[src/rtl/alu_arbiter_if.sv]
// Requester-side channel of alu_arbiter: operation handshake plus response handshake.
// The master modport is the requester and the slave modport is the arbiter.
interface alu_arbiter_if #(
  parameter int WIDTH = 6
);
  logic             req_valid;
  logic             req_ready;
  logic [3:0]       req_ctrl;
  logic [WIDTH-1:0] req_a;
  logic [WIDTH-1:0] req_b;
  logic             rsp_valid;
  logic             rsp_ready;
  logic [WIDTH-1:0] rsp_data;
  logic             rsp_carry;
  logic             rsp_zero;

  modport master (
    output req_valid, req_ctrl, req_a, req_b, rsp_ready,
    input  req_ready, rsp_valid, rsp_data, rsp_carry, rsp_zero
  );

  modport slave (
    input  req_valid, req_ctrl, req_a, req_b, rsp_ready,
    output req_ready, rsp_valid, rsp_data, rsp_carry, rsp_zero
  );
endinterface

[src/rtl/alu_arbiter.sv]
// Shares one combinational ALU between two requesters, one operation in flight at a time.
// Define ALU_ARB_FIXED_PRIO_EN for strict req0 priority instead of round-robin.
module alu_arbiter #(
  parameter int WIDTH = 6
) (
  input  logic             clk,
  input  logic             rst,
  alu_arbiter_if.slave     port0,
  alu_arbiter_if.slave     port1,
  output logic [3:0]       alu_ctrl,
  output logic [WIDTH-1:0] alu_a,
  output logic [WIDTH-1:0] alu_b,
  input  logic [WIDTH-1:0] alu_out,
  input  logic             alu_carry,
  input  logic             alu_zero
);

  typedef enum logic [1:0] {
    IDLE  = 2'd0,
    ISSUE = 2'd1,
    RESP  = 2'd2
  } state_t;

  state_t           state;
  state_t           state_next;
  logic             owner;
  logic [3:0]       op_ctrl;
  logic [WIDTH-1:0] op_a;
  logic [WIDTH-1:0] op_b;
  logic [WIDTH-1:0] res0_data;
  logic             res0_carry;
  logic             res0_zero;
  logic [WIDTH-1:0] res1_data;
  logic             res1_carry;
  logic             res1_zero;
  logic             grant_any;
  logic             grant_sel;
  logic             accept;
  logic             rsp_accept;

`ifndef ALU_ARB_FIXED_PRIO_EN
  logic             last_grant;
`endif

  // Ready is gated by rst so nothing can be accepted while reset is held.
  always_comb begin
    grant_any = port0.req_valid | port1.req_valid;
`ifdef ALU_ARB_FIXED_PRIO_EN
    grant_sel = ~port0.req_valid;
`else
    grant_sel = (port0.req_valid & port1.req_valid) ? ~last_grant : ~port0.req_valid;
`endif
    accept     = (state == IDLE) && grant_any && !rst;
    rsp_accept = owner ? port1.rsp_ready : port0.rsp_ready;
  end

  assign port0.req_ready = accept & ~grant_sel;
  assign port1.req_ready = accept & grant_sel;

  always_comb begin
    state_next = state;
    case (state)
      IDLE:    if (accept) state_next = ISSUE;
      ISSUE:   state_next = RESP;
      RESP:    if (rsp_accept) state_next = IDLE;
      default: state_next = IDLE;
    endcase
  end

  always_ff @(posedge clk or posedge rst) begin
    if (rst) state <= IDLE;
    else     state <= state_next;
  end

  always_ff @(posedge clk or posedge rst) begin
    if (rst) begin
      owner   <= 1'b0;
      op_ctrl <= '0;
      op_a    <= '0;
      op_b    <= '0;
    end else if (accept) begin
      owner   <= grant_sel;
      op_ctrl <= grant_sel ? port1.req_ctrl : port0.req_ctrl;
      op_a    <= grant_sel ? port1.req_a    : port0.req_a;
      op_b    <= grant_sel ? port1.req_b    : port0.req_b;
    end
  end

`ifndef ALU_ARB_FIXED_PRIO_EN
  always_ff @(posedge clk or posedge rst) begin
    if (rst)         last_grant <= 1'b1;
    else if (accept) last_grant <= grant_sel;
  end
`endif

  // Each requester keeps its own last result so an idle port never shows another's data.
  always_ff @(posedge clk or posedge rst) begin
    if (rst) begin
      res0_data  <= '0;
      res0_carry <= 1'b0;
      res0_zero  <= 1'b0;
      res1_data  <= '0;
      res1_carry <= 1'b0;
      res1_zero  <= 1'b0;
    end else if (state == ISSUE) begin
      if (owner) begin
        res1_data  <= alu_out;
        res1_carry <= alu_carry;
        res1_zero  <= alu_zero;
      end else begin
        res0_data  <= alu_out;
        res0_carry <= alu_carry;
        res0_zero  <= alu_zero;
      end
    end
  end

  assign alu_ctrl = op_ctrl;
  assign alu_a    = op_a;
  assign alu_b    = op_b;

  assign port0.rsp_valid = (state == RESP) && !owner;
  assign port0.rsp_data  = res0_data;
  assign port0.rsp_carry = res0_carry;
  assign port0.rsp_zero  = res0_zero;

  assign port1.rsp_valid = (state == RESP) && owner;
  assign port1.rsp_data  = res1_data;
  assign port1.rsp_carry = res1_carry;
  assign port1.rsp_zero  = res1_zero;

endmodule

[src/flat_wrapper.sv]
// flat-port wrapper written by rule: the top's interface ports become plain ports
module alu_arbiter_flat 
#(
  parameter int WIDTH = 6
)
  (clk, rst, alu_ctrl, alu_a, alu_b, alu_out, alu_carry, alu_zero, port0_req_valid, port0_req_ctrl, port0_req_a, port0_req_b, port0_rsp_ready, port0_req_ready, port0_rsp_valid, port0_rsp_data, port0_rsp_carry, port0_rsp_zero, port1_req_valid, port1_req_ctrl, port1_req_a, port1_req_b, port1_rsp_ready, port1_req_ready, port1_rsp_valid, port1_rsp_data, port1_rsp_carry, port1_rsp_zero);
  alu_arbiter_if #(.WIDTH(WIDTH)) port0_i ();
  alu_arbiter_if #(.WIDTH(WIDTH)) port1_i ();
  input  logic clk;
  input  logic rst;
  output logic [3:0] alu_ctrl;
  output logic [WIDTH-1:0] alu_a;
  output logic [WIDTH-1:0] alu_b;
  input  logic [WIDTH-1:0] alu_out;
  input  logic alu_carry;
  input  logic alu_zero;
  input wire logic [$bits(port0_i.req_valid)-1:0] port0_req_valid;
  input wire logic [$bits(port0_i.req_ctrl)-1:0] port0_req_ctrl;
  input wire logic [$bits(port0_i.req_a)-1:0] port0_req_a;
  input wire logic [$bits(port0_i.req_b)-1:0] port0_req_b;
  input wire logic [$bits(port0_i.rsp_ready)-1:0] port0_rsp_ready;
  output wire logic [$bits(port0_i.req_ready)-1:0] port0_req_ready;
  output wire logic [$bits(port0_i.rsp_valid)-1:0] port0_rsp_valid;
  output wire logic [$bits(port0_i.rsp_data)-1:0] port0_rsp_data;
  output wire logic [$bits(port0_i.rsp_carry)-1:0] port0_rsp_carry;
  output wire logic [$bits(port0_i.rsp_zero)-1:0] port0_rsp_zero;
  input wire logic [$bits(port1_i.req_valid)-1:0] port1_req_valid;
  input wire logic [$bits(port1_i.req_ctrl)-1:0] port1_req_ctrl;
  input wire logic [$bits(port1_i.req_a)-1:0] port1_req_a;
  input wire logic [$bits(port1_i.req_b)-1:0] port1_req_b;
  input wire logic [$bits(port1_i.rsp_ready)-1:0] port1_rsp_ready;
  output wire logic [$bits(port1_i.req_ready)-1:0] port1_req_ready;
  output wire logic [$bits(port1_i.rsp_valid)-1:0] port1_rsp_valid;
  output wire logic [$bits(port1_i.rsp_data)-1:0] port1_rsp_data;
  output wire logic [$bits(port1_i.rsp_carry)-1:0] port1_rsp_carry;
  output wire logic [$bits(port1_i.rsp_zero)-1:0] port1_rsp_zero;
  assign port0_i.req_valid = port0_req_valid;
  assign port0_i.req_ctrl = port0_req_ctrl;
  assign port0_i.req_a = port0_req_a;
  assign port0_i.req_b = port0_req_b;
  assign port0_i.rsp_ready = port0_rsp_ready;
  assign port0_req_ready = port0_i.req_ready;
  assign port0_rsp_valid = port0_i.rsp_valid;
  assign port0_rsp_data = port0_i.rsp_data;
  assign port0_rsp_carry = port0_i.rsp_carry;
  assign port0_rsp_zero = port0_i.rsp_zero;
  assign port1_i.req_valid = port1_req_valid;
  assign port1_i.req_ctrl = port1_req_ctrl;
  assign port1_i.req_a = port1_req_a;
  assign port1_i.req_b = port1_req_b;
  assign port1_i.rsp_ready = port1_rsp_ready;
  assign port1_req_ready = port1_i.req_ready;
  assign port1_rsp_valid = port1_i.rsp_valid;
  assign port1_rsp_data = port1_i.rsp_data;
  assign port1_rsp_carry = port1_i.rsp_carry;
  assign port1_rsp_zero = port1_i.rsp_zero;
  alu_arbiter #(.WIDTH(WIDTH)) u_core (.clk(clk), .rst(rst), .port0(port0_i), .port1(port1_i), .alu_ctrl(alu_ctrl), .alu_a(alu_a), .alu_b(alu_b), .alu_out(alu_out), .alu_carry(alu_carry), .alu_zero(alu_zero));
endmodule
[config.mk]
export PLATFORM = ihp-sg13g2
export DESIGN_NAME = alu_arbiter_flat
export DESIGN_NICKNAME = d
export VERILOG_FILES = /design/src/rtl/alu_arbiter_if.sv /design/src/rtl/alu_arbiter.sv /design/src/flat_wrapper.sv
export SDC_FILE = /design/constraint.sdc
export NUM_CORES = 1
export LEC_CHECK = 0
export ABC_AREA = 0
export BUFFER_PORTS_ARGS = -buffer_cell sg13g2_buf_2
export CORE_ASPECT_RATIO = 1.5
export CORE_UTILIZATION = 46
export DETAILED_ROUTE_END_ITERATION = 8
export GPL_TIMING_DRIVEN = 0
export PLACE_DENSITY = 0.78
export REMOVE_ABC_BUFFERS = 1
export SYNTH_ARGS = -nofsm -noshare
export SYNTH_HDL_FRONTEND = slang
export SYNTH_SLANG_ARGS = --single-unit
[constraint.sdc]
create_clock -name clk -period 1 [get_ports clk]
set_input_delay 0.05 -clock clk [delete_from_list [all_inputs] [get_ports clk]]
set_output_delay 0.05 -clock clk [all_outputs]
set_load 0.005 [all_outputs]
==> qor.csv, run 1 <==
stage,metric,value,unit
sta,pins over their fanout limit,0,
pwr,leak pwr,178,nW
clock_network,Clock Latency Late Sink,0.22,ns
grt,"Remaining Overflow, GRT",0,
pwr,maximum vdd ir drop,8.61,mV
sta,final setup margin,-0.0127,ns
clock_network,CTS tree,built,
sta,fmax,0.987,GHz
critical_path,endpoint type of the worst setup path,output port,
routing,Starting DRT DRC Count,115,
synth,Mapped Avg Cell Area,20.5,µm²
cells_and_area,Antenna Cells,0,
routing,post-route ant nets,0,
min_path,Min-Delay Path Depth,3,
sta,Fin. Hold Viols,0,
sta,Final Slew Violations,0,
floorplanning,Die Height,136,µm
synth,Yosys Warn Count,1,
grt,initial antenna violation count,0,
pwr,Cell Pwr Density,1300,nW/µm²
cells_and_area,fin cells,270,
cells_and_area,fin area,4230,µm²
sta,Worst-Margin Slew,0.242,ns
clock_network,H-tree depth,3,
routing,Post-Route WL,7.70,mm
floorplanning,Initial Util,47.5,%
sta,Rel. slew slack,90.4,%
critical_path,Worst path max stage delay,0.20,ns
synth,"Seq/Total Area, Yosys",56.6,%
cells_and_area,nets,314,
cells_and_area,fraction of layout cells with a size suffix above 1,40.4,%
grt,vias in the first global route,1714,
sta,count of final setup violators,2,
synth,most area-consuming cells after synthesis,"dfrbpq_1 57%, nand4_1 11%, mux2_1 9.9%",
pwr,Tot Pwr,0.00552,W
synth,dominant cell type by area after synthesis,dfrbpq_1,
synth,Yosys cell types,19,
clock_network,CTS root buf,buf_4,
clock_network,Clock Sink Count,36,
critical_path,critical path startpoint category,register,
min_path,Hold WC Path Type,input pin to register,
flow_run,total of max-cap violations,0,
run_status,failing checks,setup timing,
clock_network,Max clock buf depth,2,
synth,Syn Inst Count,152,
clock_network,cts bufs inserted,9,
synth,Post-Syn Area,3110,µm²
synth,"flops & latches, synth",36,
floorplanning,Site Rows,26,
cells_and_area,"commonest non-fill, non-tap cells in the layout","85 x buf_2, 34 x dfrbpq_1, 32 x nand4_1, 25 x buf_1",
sta,part of the cycle the worst path needs,101,%
routing,Residual DRC,0,
critical_path,Worst EP required,0.95,ns
placed_design,number of port buffers,81,
critical_path,R2R depth,6,
floorplanning,core box area,6560,µm²
cells_and_area,most common library cell in the layout ignoring fill and taps,buf_2,
cells_and_area,Final Util,64.6,%
run_status,status,finished with violations,
grt,Tot GR Track Use,8.02,%
floorplanning,IO Count,82,
routing,drt pass-1 iters,4,
critical_path,arrival time at the worst endpoint,0.96,ns
floorplanning,Die Area,13900,µm²
synth,area share of the largest cell type after synthesis,56.6,%
grt,first-pass GRT wire length,11.7,mm
critical_path,CP Class,register to output port,
sta,Max Clock Skew,0.00546,ns
clock_network,Worst-path clk slew,0.04,ns
routing,drt wl/cell,28.5,µm
cells_and_area,Area Overhead vs Synth,36.0,%
placed_design,dpl cell area,3830,µm²
critical_path,crit path max fanout,4,
placed_design,Placed Cells,245,
routing,post-detailed-route via-to-cell ratio,5.94,
placed_design,DP HPWL,6.02,mm
floorplanning,die width,102,µm
routing,via count,1605,
placed_design,RePlAce Congestion,0.564,
grt,largest net degree at the start of global routing,9,
floorplanning,number of well taps,0,
sta,min Tclk post-route,1.01,ns
critical_path,CP cell instances,nor3_2 > buf_8 > buf_16 > and3_1 > buf_2,
critical_path,"Slowest-stage cell, CP",dfrbpq_2,
sta,RSZ-0062 raised after global routing,yes,
stage by stage:
step | hold slack (ns) | setup slack (ns) | TNS [ns]
6_report | 0.0223 | -0.0127 | -0.0147
5_1_grt | 0.00322 | -0.0995 | -0.398
4_1_cts | 0.0120 | -0.0181 | -0.0250
3_5_place_dp | 0.251 | -0.125 | -1.80
3_3_place_gp | 0.245 | -0.408 | -14.59
2_1_floorplan | 0.169 | -0.163 | -2.83
layout make-up:
cell class              count  area, µm²
multi-input cells          98       1120
inverters                   4       21.8
repair buffers            119       1170
clock inverters             4       21.8
flip-flops and latches     36       1770
fillers                   323       2320
clock buffers               9        131
registers in the layout, summed over array words and instances, names as in the netlist:
signal and flops:
u_core.port0.rsp_carry 1, u_core.state 2, u_core.port1.rsp_carry 1, u_core.port1.rsp_zero 1
u_core.alu_a 6, u_core.owner 1, u_core.port0.rsp_zero 1, u_core.alu_ctrl 4
u_core.last_grant 1, u_core.port1.rsp_data 6, u_core.alu_b 6, u_core.port0.rsp_data 6
final timing paths:
path,startpoint,slack [ns],to
max in group asynchronous,rst,0.25,u_core.alu_b[1]
hold reg to reg,u_core.alu_ctrl[2],0.31,u_core.alu_ctrl[2]
setup / recovery,u_core.state[1],-0.01,port0_req_ready
hold / removal,port1_req_a[0],0.02,u_core.alu_a[0]
min in group asynchronous,rst,0.18,u_core.port1.rsp_zero
setup reg to reg,u_core.state[1],0.01,u_core.alu_a[4]
Yosys cell counts:
master    count
nor3_2        1
buf_2         5
nand4_1      32
buf_4         2
nor2_2        2
and3_1        2
or3_1         1
nand3_1      16
dfrbpq_1     36
a21oi_1       2
mux2_1       17
buf_1         2
buf_8         5
nor2_1        2
o21ai_1      17
nand2_2       1
inv_1         4
nand2b_1      4
or2_1         1
critical path: cells and delay by family, from the launching register on:
kind	cells	cell delay, ns
buf+inv	3	0.28
flops	1	0.20
simple gates	2	0.27
layer usage:
metal   track usage (%)  routed length (µm)  share of wire, %  vias to the layer above
Metal1                -                   -                 -                      838
Metal2             21.7                4100                53                      741
Metal3             11.8                3450                45                       26
Metal4            0.185                 154               2.0                        0
Metal5                0                   0                 0                        -
cell families after synthesis:
family          Yosys count  share of synthesized area [%]
mux                      17                           9.91
buf+inv                  18                           7.34
simple gates             62                           20.6
compound gates           19                           5.54
flops                    36                           56.6
where the power goes:
group	switching (W)	internal [W]
clock	0.000335	0.000341
combinational	0.000742	0.000986
sequential	0.000230	0.00289
total	0.00131	0.00422
repair_timing:
| action | 4_1_cts | 5_1_grt |
|---|---|---|
| pin swaps | 2 | 7 |
| cloned | 0 | 0 |
| resized for setup | 16 | 9 |
| setup buffers | 6 | 6 |
| hold buffers | 0 | 1 |
| endpoints found under the hold margin | 0 | 1 |
| setup endpoints to repair | 17 | 23 |
Power figures use the tool's default switching activity.
==> run 2: changes to the inputs <==
- BUFFER_PORTS_ARGS: -buffer_cell sg13g2_buf_2 -> -buffer_cell sg13g2_buf_1
- MAX_ROUTING_LAYER: not set -> Metal4
==> qor.csv, run 2 (synthesis gave the netlist of run 1 again) <==
stage,metric,value,unit,change
critical_path,R2R depth,8,,was 6
sta,Sum Neg Setup Slack,-0.0266,ns,was -0.0147 ns
floorplanning,Initial Util,47.5,%,unchanged
grt,first-pass GRT wire length,11.6,mm,was 11.7 mm
grt,Tot GR Track Use,11.1,%,was 8.02%
sta,Final Slew Violations,0,,unchanged
floorplanning,Die Area,13900,µm²,unchanged
sta,Max Clock Skew,0.00577,ns,was 0.00546 ns
cells_and_area,fin cells,271,,was 270
min_path,Min-Delay Path Depth,3,,unchanged
grt,"Remaining Overflow, GRT",0,,unchanged
routing,post-route ant nets,0,,unchanged
clock_network,H-tree depth,3,,unchanged
clock_network,Post-CTS Hold Buffers,0,,unchanged
critical_path,register-to-register setup slack,-0.01,ns,was 0.01 ns
routing,post-detailed-route via-to-cell ratio,6.08,,was 5.94
floorplanning,die width,102,µm,unchanged
routing,Starting DRT DRC Count,184,,was 115
floorplanning,IO Count,82,,unchanged
critical_path,Worst EP required,1.10,ns,was 0.95 ns
routing,drt pass-1 iters,4,,unchanged
sta,Worst-Margin Slew,0.240,ns,was 0.242 ns
placed_design,DP HPWL,5.96,mm,was 6.02 mm
cells_and_area,fraction of layout cells with a size suffix above 1,11.4,%,was 40.4%
pwr,Cell Pwr Density,1310,nW/µm²,was 1300 nW/µm²
floorplanning,core box area,6560,µm²,unchanged
placed_design,number of port buffers,81,,unchanged
placed_design,RePlAce Congestion,0.704,,was 0.564
clock_network,Clock Sink Count,36,,unchanged
sta,part of the cycle the worst path needs,101,%,about the same
clock_network,Worst-path clk slew,0.04,ns,about the same
critical_path,crit path max fanout,4,,unchanged
placed_design,Placed Cells,245,,unchanged
run_status,status,finished with violations,,unchanged
clock_network,cts bufs inserted,9,,unchanged
clock_network,Clock Latency Late Sink,0.22,ns,about the same
cells_and_area,Area Overhead vs Synth,31.8,%,was 36.0%
min_path,Worst Hold Endpoint,u_core.alu_ctrl[2],,was u_core.alu_a[0]
grt,initial antenna violation count,0,,unchanged
critical_path,worst r2r src,u_core.state[1],,unchanged
pwr,maximum vdd ir drop,12.5,mV,was 8.61 mV
clock_network,CTS root buf,buf_4,,unchanged
flow_run,total of max-cap violations,0,,unchanged
routing,via count,1647,,"was 1,605"
cells_and_area,nets,315,,was 314
critical_path,endpoint type of the worst setup path,register,,was output port
cells_and_area,fill count,327,,was 323
cells_and_area,Antenna Cells,0,,unchanged
floorplanning,Die Height,136,µm,unchanged
floorplanning,Site Rows,26,,unchanged
critical_path,critical path startpoint category,register,,unchanged
cells_and_area,Final Util,62.6,%,was 64.6%
critical_path,arrival time at the worst endpoint,1.11,ns,was 0.96 ns
sta,fmax,0.987,GHz,about the same
critical_path,CP Class,register to register,,was register to output port
pwr,Tot Pwr,0.00537,W,was 0.00552 W
cells_and_area,"commonest non-fill, non-tap cells in the layout","104 x buf_1, 34 x dfrbpq_1, 32 x nand4_1, 17 x o21ai_1, 17 x mux2_1",,"was 85 x buf_2, 34 x dfrbpq_1, 32 x nand4_1, 25 x buf_1"
pwr,leak pwr,181,nW,was 178 nW
grt,largest net degree at the start of global routing,9,,unchanged
routing,Post-Route WL,7.59,mm,was 7.70 mm
min_path,hold path start,port1_req_ctrl[2],,was port1_req_a[0]
sta,pins over their fanout limit,0,,unchanged
critical_path,Worst R2R End,u_core.owner,,was u_core.alu_a[4]
cells_and_area,most common library cell in the layout ignoring fill and taps,buf_1,,was buf_2
min_path,Hold WC Path Type,input pin to register,,unchanged
routing,Residual DRC,0,,unchanged
sta,final setup margin,-0.0136,ns,was -0.0127 ns
clock_network,Max clock buf depth,2,,unchanged
sta,count of final setup violators,3,,was 2
clock_network,CTS tree,built,,unchanged
run_status,failing checks,setup timing,,unchanged
placed_design,pre-CTS setup slack,-0.138,ns,was -0.125 ns
routing,drt wl/cell,28.0,µm,was 28.5 µm
sta,Fin. Hold Viols,0,,unchanged
floorplanning,number of well taps,0,,unchanged
sta,RSZ-0062 raised after global routing,yes,,unchanged
grt,vias in the first global route,1711,,"was 1,714"
sta,min Tclk post-route,1.01,ns,about the same
sta,Rel. slew slack,90.4,%,about the same
## run 2: metrics by stage
stage	hold WS [ns]	cell area, µm²
after floorplan	0.169	2910
after global placement	0.240	3490
after detailed placement	0.246	3680
after CTS	0.0124	3990
after global routing	0.0132	4100
final	0.0160	4100
## run 2: worst max-delay path, cell delays in order (launching register included)
cell	delay [ns]
dfrbpq_2	0.20
nor3_2	0.15
buf_8	0.12
buf_16	0.07
and3_1	0.12
buf_1	0.07
buf_1	0.06
buf_1	0.07
a21oi_1	0.04
## run 2: worst max path at each step
stage,start,endpoint,slack (ns)
CTS,u_core.state[0],port1_req_ready,-0.003
floorplan,u_core.state[1],u_core.last_grant,-0.16
detailed placement,u_core.state[0],u_core.alu_ctrl[3],-0.14
global placement,u_core.state[1],u_core.last_grant,-0.40
global route,u_core.state[1],port1_req_ready,-0.09
finish,u_core.state[1],u_core.owner,-0.01
## run 2: timing repair
action                                  CTS  global route
resized for setup                        23             7
setup buffers                             8             6
pin swaps                                 1            10
endpoints found under the setup margin   17            17
## run 2: final cells by class
type / instances / area (µm²) / share of cell area, %
Timing Repair Buffer: 120 / 1040 / 25.3
Clock buffer: 9 / 131 / 3.18
Clock inverter: 4 / 21.8 / 0.531
Multi-Input combinational cell: 98 / 1120 / 27.3
Inverter: 4 / 21.8 / 0.531
Sequential cell: 36 / 1770 / 43.1
## run 2: power by group
part	internal [W]	total, W	switching, W
clock	0.000341	0.000667	0.000325
combinational	0.000852	0.00159	0.000739
sequential	0.00289	0.00311	0.000221
total	0.00408	0.00537	0.00129
## run 2: metal layers
metal   share of wire, %  GRT usage (%)  vias up  wire (µm)
Metal1                 -              -      834          -
Metal2                52           21.4      747       3920
Metal3                44           11.8       66       3370
Metal4               3.9              0        0        296
Metal5                 0              -        -          0
==> run 3: changes to the inputs <==
- CORE_UTILIZATION: 46 -> 45
- PLACE_DENSITY: 0.78 -> 0.76
==> qor.csv, run 3 (synthesis gave the netlist of run 1 again) <==
stage,metric,value,unit,change
floorplanning,number of well taps,0,,unchanged
critical_path,Worst R2R End,u_core.last_grant,,was u_core.owner
clock_network,H-tree depth,3,,unchanged
clock_network,CTS root buf,buf_4,,unchanged
floorplanning,Initial Util,47.1,%,was 47.5%
routing,post-route ant nets,0,,unchanged
pwr,Cell Pwr Density,1300,nW/µm²,was 1310 nW/µm²
sta,min Tclk post-route,1.04,ns,was 1.01 ns
grt,Tot GR Track Use,11.2,%,was 11.1%
clock_network,Clock Sink Count,36,,unchanged
cells_and_area,Antenna Cells,0,,unchanged
routing,max layer used,Metal4,,unchanged
placed_design,RePlAce Congestion,0.733,,was 0.704
sta,Fin. Hold Viols,0,,unchanged
routing,Metal2 WL,4.11,mm,was 3.92 mm
clock_network,cts bufs inserted,9,,unchanged
run_status,status,finished with violations,,unchanged
sta,Rel. slew slack,90.0,%,was 90.4%
sta,final setup margin,-0.0405,ns,was -0.0136 ns
critical_path,register-to-register setup slack,-0.04,ns,was -0.01 ns
critical_path,worst path buffer plus inverter count,4,,was 5
placed_design,DP HPWL,5.87,mm,was 5.96 mm
sta,Final Slew Violations,0,,unchanged
critical_path,R2R depth,7,,was 8
critical_path,critical path startpoint category,register,,unchanged
floorplanning,Die Height,137,µm,was 136 µm
cells_and_area,Area Overhead vs Synth,35.3,%,was 31.8%
floorplanning,Site Rows,26,,unchanged
clock_network,CTS tree,built,,unchanged
routing,post-detailed-route via-to-cell ratio,6.02,,was 6.08
critical_path,"Slowest-stage cell, CP",dfrbpq_2,,unchanged
sta,count of final setup violators,4,,was 3
routing,via count,1685,,"was 1,647"
cells_and_area,fraction of layout cells with a size suffix above 1,11.1,%,was 11.4%
critical_path,arrival time at the worst endpoint,1.13,ns,was 1.11 ns
critical_path,CP cell instances,nor3_2 > buf_2 > buf_8 > buf_16 > buf_1 > nand2b_1 > a21oi_1,,was nor3_2 > buf_8 > buf_16 > and3_1 > buf_1 > buf_1 > buf_1 > a21oi_1
floorplanning,die width,103,µm,was 102 µm
sta,RSZ-0062 raised after global routing,yes,,unchanged
min_path,Hold WC Path Type,input pin to register,,unchanged
critical_path,crit path max fanout,7,,was 4
sta,part of the cycle the worst path needs,104,%,was 101%
sta,Max Clock Skew,0.00413,ns,was 0.00577 ns
cells_and_area,nets,324,,was 315
sta,pins over their fanout limit,0,,unchanged
floorplanning,core box area,6600,µm²,was 6560 µm²
floorplanning,Die Area,14100,µm²,"was 13,900 µm²"
critical_path,endpoint type of the worst setup path,register,,unchanged
grt,largest net degree at the start of global routing,9,,unchanged
clock_network,Max clock buf depth,2,,unchanged
routing,drt wl/cell,28.2,µm,was 28.0 µm
routing,Starting DRT DRC Count,92,,was 184
critical_path,CP Class,register to register,,unchanged
pwr,leak pwr,174,nW,was 181 nW
clock_network,Worst-path clk slew,0.04,ns,about the same
cells_and_area,most common library cell in the layout ignoring fill and taps,buf_1,,unchanged
grt,vias in the first global route,1711,,unchanged
placed_design,number of port buffers,81,,unchanged
sta,fmax,0.961,GHz,was 0.987 GHz
sta,hold_ws,0.0125,ns,was 0.0160 ns
cells_and_area,"commonest non-fill, non-tap cells in the layout","112 x buf_1, 34 x dfrbpq_1, 32 x nand4_1, 17 x o21ai_1, 17 x mux2_1",,"was 104 x buf_1, 34 x dfrbpq_1, 32 x nand4_1, 17 x o21ai_1, 17 x mux2_1"
routing,Residual DRC,0,,unchanged
routing,Post-Route WL,7.90,mm,was 7.59 mm
clock_network,Clock Latency Late Sink,0.23,ns,was 0.22 ns
pwr,Tot Pwr,0.00548,W,was 0.00537 W
critical_path,crit-path leading delay family,buffers and inverters,,unchanged
critical_path,Worst path max stage delay,0.20,ns,about the same
grt,first-pass GRT wire length,12.1,mm,was 11.6 mm
grt,initial antenna violation count,0,,unchanged
routing,Metal3 routed WL,3.58,mm,was 3.37 mm
critical_path,WP depth,7,,was 8
floorplanning,IO Count,82,,unchanged
grt,"Remaining Overflow, GRT",0,,unchanged
run_status,failing checks,setup timing,,unchanged
flow_run,total of max-cap violations,0,,unchanged
routing,drt pass-1 iters,4,,unchanged
sta,Worst-Margin Slew,0.250,ns,was 0.240 ns
critical_path,worst setup path start,u_core.state[1],,unchanged
critical_path,Worst EP required,1.09,ns,was 1.10 ns
routing,Metal4 WL,209,µm,was 296 µm
pwr,maximum vdd ir drop,8.56,mV,was 12.5 mV
critical_path,Critical Path End,u_core.last_grant,,was u_core.owner
min_path,hold path start,port1_req_b[2],,was port1_req_ctrl[2]
critical_path,worst r2r src,u_core.state[1],,unchanged
[run 3: changes by cell type in the layout (fill, tap and decap cells not counted)]
cell	previous run	this run
dlygate4sd3_1	0	2
or2_1	1	0
buf_16	1	2
buf_1	104	112
or2_2	0	1
buf_4	12	10
[run 3: routing by layer]
metal | track usage, % | vias up
Metal1 | - | 853
Metal2 | 21.2 | 775
Metal3 | 12.0 | 57
Metal4 | 0 | 0
Metal5 | - | -
[run 3: timing repair]
action,4_1_cts,5_1_grt
hold buffers,0,2
hold endpoints to repair,0,2
setup buffers,10,11
pin swaps,1,16
setup endpoints to repair,17,37
resized for setup,18,13
[run 3: tightest hold or removal path: stages]
cell and delay, ns:
buf_1 0.05, nand4_1 0.04, nand3_1 0.06
[run 3: worst min-delay path by stage]
stage,endpoint,depth (start not counted)
6_report,u_core.alu_b[2],3
5_1_grt,u_core.alu_a[3],3
4_1_cts,u_core.alu_b[3],3
3_5_place_dp,u_core.alu_ctrl[0],3
3_3_place_gp,u_core.alu_a[2],3
2_1_floorplan,port0_req_ready,1
[run 3: area by class of cell]
type / instances / area, µm²
Clock inverter: 4 / 21.8
Clock buffer: 9 / 131
Sequential cell: 36 / 1770
Timing Repair Buffer: 129 / 1150
Inverter: 4 / 21.8
Multi-Input combinational cell: 98 / 1120
Fill cell: 349 / 2390
[run 3: power breakdown]
part	total [W]	switching (W)	internal [W]
sequential	0.00312	0.000227	0.00289
combinational	0.00169	0.000772	0.000916
clock	0.000675	0.000333	0.000341
[run 3: stage by stage]
stage | cells | util, % | TNS (ns) | worst slack [ns] | area, µm²
finish | 280 | 63.8 | -0.0963 | -0.0405 | 4210
global route | 280 | 63.8 | -0.741 | -0.116 | 4210
CTS | 267 | 60.3 | -0.0565 | -0.0438 | 3980
detailed placement | 245 | 55.8 | -2.58 | -0.161 | 3680
global placement | 219 | 52.9 | -14.58 | -0.401 | 3490
floorplan | 138 | - | -2.83 | -0.163 | 2910
